--- config.mk ---
export PLATFORM = asap7
export DESIGN_NAME = simple_sweep
export DESIGN_NICKNAME = d
export VERILOG_FILES = /design/src/rtl/simple_sweep.sv
export SDC_FILE = /design/constraint.sdc
export NUM_CORES = 1
export LEC_CHECK = 0
export ABC_AREA = 1
export BUFFER_PORTS_ARGS = -buffer_cell BUFx2_ASAP7_75t_R
export CAP_MARGIN = 40
export CORE_MARGIN = 0.5
export CORE_UTILIZATION = 57
export CORNER = BC
export CTS_CLUSTER_SIZE = 25
export DETAILED_ROUTE_END_ITERATION = 10
export PLACE_DENSITY_LB_ADDON = 0.25
export SLEW_MARGIN = 15
export SYNTH_ARGS = -nofsm -noshare
export SYNTH_HDL_FRONTEND = slang
export SYNTH_SLANG_ARGS = --single-unit
--- constraint.sdc ---
# times in ps, capacitances in fF
create_clock -name i_clk -period 270 [get_ports i_clk]
set_input_delay 81 -clock i_clk [delete_from_list [all_inputs] [get_ports i_clk]]
set_output_delay 81 -clock i_clk [all_outputs]
set_load 0.5 [all_outputs]
--- src/rtl/simple_sweep.sv ---
// simple_sweep: exhaustive sequencer for a 4-input / 2-output combinational unit.
// Walks all 16 input vectors A..D in order, holds each for SETTLE cycles,
// captures {F,E} into a 32-bit truth table and compares it against a reference.
//
// Interface contract (no valid/ready handshake here): i_start is a level
// sampled only in IDLE; o_done is a one-cycle pulse; o_table, o_mismatch and
// o_fail_index are stable from o_done until the next accepted start or reset.
module simple_sweep #(
    parameter int SETTLE = 2  // legal range 1..255
) (
    input  logic        i_clk,
    input  logic        i_rst,
    input  logic        i_start,
    input  logic [31:0] i_expected,
    output logic        o_stim_a,
    output logic        o_stim_b,
    output logic        o_stim_c,
    output logic        o_stim_d,
    input  logic        i_resp_e,
    input  logic        i_resp_f,
    output logic        o_busy,
    output logic        o_done,
    output logic [31:0] o_table,
    output logic        o_mismatch,
    output logic [3:0]  o_fail_index,
    output logic [1:0]  o_state
);

    typedef enum logic [1:0] {
        ST_IDLE   = 2'd0,
        ST_DRIVE  = 2'd1,
        ST_SAMPLE = 2'd2,
        ST_FINISH = 2'd3
    } state_t;

    // Terminal value of the settle counter; the counter runs 0..SETTLE-1.
    localparam logic [7:0] SETTLE_M1 = 8'(SETTLE - 1);

    state_t      r_state;
    logic [3:0]  r_idx;
    logic [7:0]  r_count;
    logic [3:0]  r_stim;
    logic        r_busy;
    logic        r_done;
    logic [31:0] r_table;
    logic        r_mismatch;
    logic [3:0]  r_fail_index;

    logic [4:0]  w_bit_lo;
    logic [1:0]  w_resp_pair;
    logic [1:0]  w_exp_pair;
    logic        w_differs;
    logic [3:0]  w_idx_next;

    // Slice selection for the current vector and the response comparison.
    always_comb begin
        w_bit_lo    = {r_idx, 1'b0};
        w_resp_pair = {i_resp_f, i_resp_e};
        w_exp_pair  = i_expected[w_bit_lo +: 2];
        w_differs   = (w_resp_pair != w_exp_pair);
        w_idx_next  = r_idx + 4'd1;
    end

    // Sweep FSM with all outputs registered; reset abandons any sweep in flight.
    always_ff @(posedge i_clk) begin
        if (i_rst) begin
            r_state      <= ST_IDLE;
            r_idx        <= 4'd0;
            r_count      <= 8'd0;
            r_stim       <= 4'd0;
            r_busy       <= 1'b0;
            r_done       <= 1'b0;
            r_table      <= 32'd0;
            r_mismatch   <= 1'b0;
            r_fail_index <= 4'd0;
        end else begin
            case (r_state)
                ST_IDLE: begin
                    r_done <= 1'b0;
                    // Results from the previous sweep stay visible until a new
                    // sweep is actually accepted, so clearing happens here.
                    if (i_start) begin
                        r_state      <= ST_DRIVE;
                        r_idx        <= 4'd0;
                        r_count      <= 8'd0;
                        r_stim       <= 4'd0;
                        r_busy       <= 1'b1;
                        r_table      <= 32'd0;
                        r_mismatch   <= 1'b0;
                        r_fail_index <= 4'd0;
                    end
                end

                ST_DRIVE: begin
                    // Stimulus is already on the pins; just let it settle.
                    if (r_count == SETTLE_M1) begin
                        r_state <= ST_SAMPLE;
                    end else begin
                        r_count <= r_count + 8'd1;
                    end
                end

                ST_SAMPLE: begin
                    r_table[w_bit_lo +: 2] <= w_resp_pair;
                    if (w_differs) begin
                        // First mismatch wins; later ones only keep the flag set.
                        if (!r_mismatch) begin
                            r_fail_index <= r_idx;
                        end
                        r_mismatch <= 1'b1;
                    end
                    if (r_idx == 4'd15) begin
                        r_state <= ST_FINISH;
                        r_busy  <= 1'b0;
                        r_done  <= 1'b1;
                        r_stim  <= 4'd0;
                    end else begin
                        r_state <= ST_DRIVE;
                        r_idx   <= w_idx_next;
                        r_stim  <= w_idx_next;
                        r_count <= 8'd0;
                    end
                end

                ST_FINISH: begin
                    // One-cycle completion pulse, then back to idle.
                    r_state <= ST_IDLE;
                    r_done  <= 1'b0;
                    r_stim  <= 4'd0;
                end

                default: begin
                    r_state <= ST_IDLE;
                end
            endcase
        end
    end

    // Stimulus mapping: A is the index MSB, D the LSB.
    assign o_stim_a     = r_stim[3];
    assign o_stim_b     = r_stim[2];
    assign o_stim_c     = r_stim[1];
    assign o_stim_d     = r_stim[0];
    assign o_busy       = r_busy;
    assign o_done       = r_done;
    assign o_table      = r_table;
    assign o_mismatch   = r_mismatch;
    assign o_fail_index = r_fail_index;
    assign o_state      = r_state;

endmodule

==> metrics.txt <==
M4 Wirelength=97 µm; DRT M2 WL=413 µm; synthesized area=slightly below 60 µm²; Worst EP arrival=between 200 and 300 ps; CP required=roughly 300 ps; largest cells by area after synthesis=DFFHQNx1 28%, AOI21x1 8.0%, INVx1 7.0%, AO21x1 6.7%, OAI21x1 6.2%; status=complete, no violations; min Tclk post-route=247 ps; Multi-input gate area=~33 µm²; Post-Route Utilization=66.3%; FF/Latch Area=between 15 and 20 µm²; maxcap violations=0; CTS tree=built; post_cts resized=0; WS Path Type=flip-flop to flip-flop; post-route design area=66.8 µm²; Antenna Cells=0; placed inst area=64.6 µm²; gpl congestion=0.541; CTS Buf Count=9; clock root buffer master=BUFx2; DR WL/cell=1.68 µm; Max Freq=4040 MHz; row count=37; DP HPWL=approximately 880 µm; Worst VDD drop=roughly 7.4 mV; M3 WL=581 µm; gr usage total=a little under an eighth; Tcrit/Tclk final=91.7%; Post-synth ARST share=0%; Fillers=578; Synth Warn #=1; endpoints failing hold=0; Worst slew margin=75.5%; setup tns final=0 ps; Hold Crit Depth=1; CTS max path bufs=2; worst reg2reg endpoint=o_fail_index[2]; Worst Reg-to-Reg Cells=12; Netlist cell types=35; global-route wire length before repair=between 1500 and 2000 µm; post-synth top area share=around 28%; H-tree level count=3; DR DRC count=0; Hold Startpoint=r_count[1]; Synth Net Count=550; DR vias=approximately 4.5k; RSZ-0062 raised after global routing=false; clock skew=3.88 ps; IO Port Bufs=81; Hold/Removal Path Class=flip-flop to flip-flop; cell taking the most area after synthesis=DFFHQNx1; Reg2Reg Setup Slack=23 ps; Clk Latency, worst-skew pair=45 ps; pin count of the biggest net entering global routing=39; Avg Inst Size Synth=0.114 µm²; CTS hold repair buffers=0; Layout area overhead=13.9%; worst slew pin tran=78.5 ps; Final Setup Violations=0; grt total ovfl=0; fraction of layout cells with a size suffix above 1=34.9%; #FFs+latches synth=57; Seq/Total Area, Yosys=28.3%; Main synth FF type=DFFHQNx1; die height=11.1 µm; Nets=~630; PwrDens=between 10,000 and 15,000 nW/µm²; CP Capture Type=flip-flop; IO Count=82; Antenna Violating Nets Remaining=0; DR vias/cell=between 6 and 7; Worst-path clk slew=24 ps; Pins Over Slew Limit=0; initial drt markers=95; drt first pass iters=4; Reg-to-Reg Start=r_idx[0]; postcts setup bufs=0; CTS Sinks=57; Synth Instances=513; die area=124 µm²; Leakage=roughly 0.044 µW; Setup crit start kind=flip-flop; WHS Endpoint=r_count[1]; vias in the first global route=between 4k and 5k; total wire length=about 1100 µm; die extent in x=11.1 µm; CORE AREA=101 µm²; Crit Path Max Fanout=16; initial core utilization=between 50% and 60%
[how the worst max path moves through the flow]
stage,endpoint,depth (start not counted),slack [ps],startpoint
floorplan,r_count[4],9,48,i_start
global placement,o_table[9],9,21,i_start
detailed placement,o_table[8],9,19,i_start
CTS,o_fail_index[2],12,24,r_idx[0]
global route,o_fail_index[2],12,15,r_idx[0]
finish,o_fail_index[2],12,23,r_idx[0]
[final cells by class]
cell class                 instances  share of cell area, %
sequential                        57                   24.9
clock inverter                     1                  0.109
inverter                         106                   7.70
tap                               74                   3.23
timing repair buffer              94                   10.8
clock buffer                      15                   3.27
multi-input combinational        323                   50.0
[cells by family (layout without fill, tap and decap cells)]
family	Yosys count	after routing	share of synthesized area, %
compound gates	160	160	29.6
xor+xnor	2	2	0.572
buf+inv	133	216	14.7
flops	57	57	28.3
simple gates	161	161	26.8
[metal layers]
metal,GRT usage [%],share of wire (%),vias up
M1,-,-,1804
M6,0,0,0
M7,0,0,-
M4,3.11,8.6,60
M2,25.6,37,2373
M5,2.77,2.8,0
M3,24.8,52,282
[cells in the mapped netlist (2+ instances only)]
cell,n
AND2x2,36
INVx1,94
AO21x1,45
BUFx6f,6
NAND2x1,41
NAND2x2,13
AO32x1,7
BUFx12f,5
NOR2x1,28
NOR2x2,5
BUFx4f,2
OR4x1,4
AOI22x1,4
DFFHQNx1,57
INVx3,3
BUFx2,13
AND3x1,24
INVx5,4
INVx2,3
OA21x2,15
NAND3x1,4
AOI21x1,40
OA211x2,14
OAI22x1,4
OAI21x1,31
AND2x4,2
[metrics by stage]
step           hold slack (ps)  power [µW]  setup WS [ps]  instances
2_1_floorplan             39.8         576           48.1        513
3_3_place_gp              40.7         616           20.9        654
3_5_place_dp              41.2         619           18.6        654
4_1_cts                   41.6         940           24.1        670
5_1_grt                   43.9         962           14.7        670
6_report                  41.3         939           22.5        670
[power by group]
group          switching [µW]  internal, µW
clock network             126           207
logic                     144           109
registers                8.09           345
total                     278           661
[layout by cell type, fill, tap and decap left out]
cell type,netlist,final
AND2x2,36,36
AND2x4,2,2
AND3x1,24,24
AND5x1,1,1
AO21x1,45,45
AO32x1,7,7
AOI21x1,40,40
AOI22x1,4,4
BUFx12,0,2
BUFx2,13,91
BUFx24,0,2
BUFx3,1,10
BUFx4f,2,1
BUFx6f,6,3
DFFHQNx1,57,57
INVx1,94,94
INVx2,3,3
INVx3,3,4
INVx4,1,1
INVx5,4,4
INVx8,1,1
NAND2x1,41,41
NAND2x2,13,13
NAND3x1,4,4
NOR2x1,28,28
NOR2x2,5,5
NOR3x1,1,1
OA211x2,14,14
OA21x2,15,15
OAI21x1,31,31
OAI22x1,4,4
OR3x1,1,1
OR4x1,4,4
OR5x1,1,1
XOR2x1,1,1
XOR2x2,1,1
[state kept, by name, summed over array words and instances, names as in the netlist]
signal	count
o_busy	1
o_done	1
o_fail_index	4
o_mismatch	1
o_state	2
o_table	32
r_count	8
r_idx	4
r_stim	4
[worst max-delay path, cell delays in order (launching register included)]
cell and delay (ps):
DFFHQNx1 52, BUFx6f 24, INVx8 15, NAND2x1 10
AOI21x1 13, INVx1 10, AOI21x1 10, OAI21x1 13
NAND2x1 14, XOR2x2 24, OAI21x1 20, OAI21x1 12
AOI21x1 10
(Power assumes the default switching activity.)
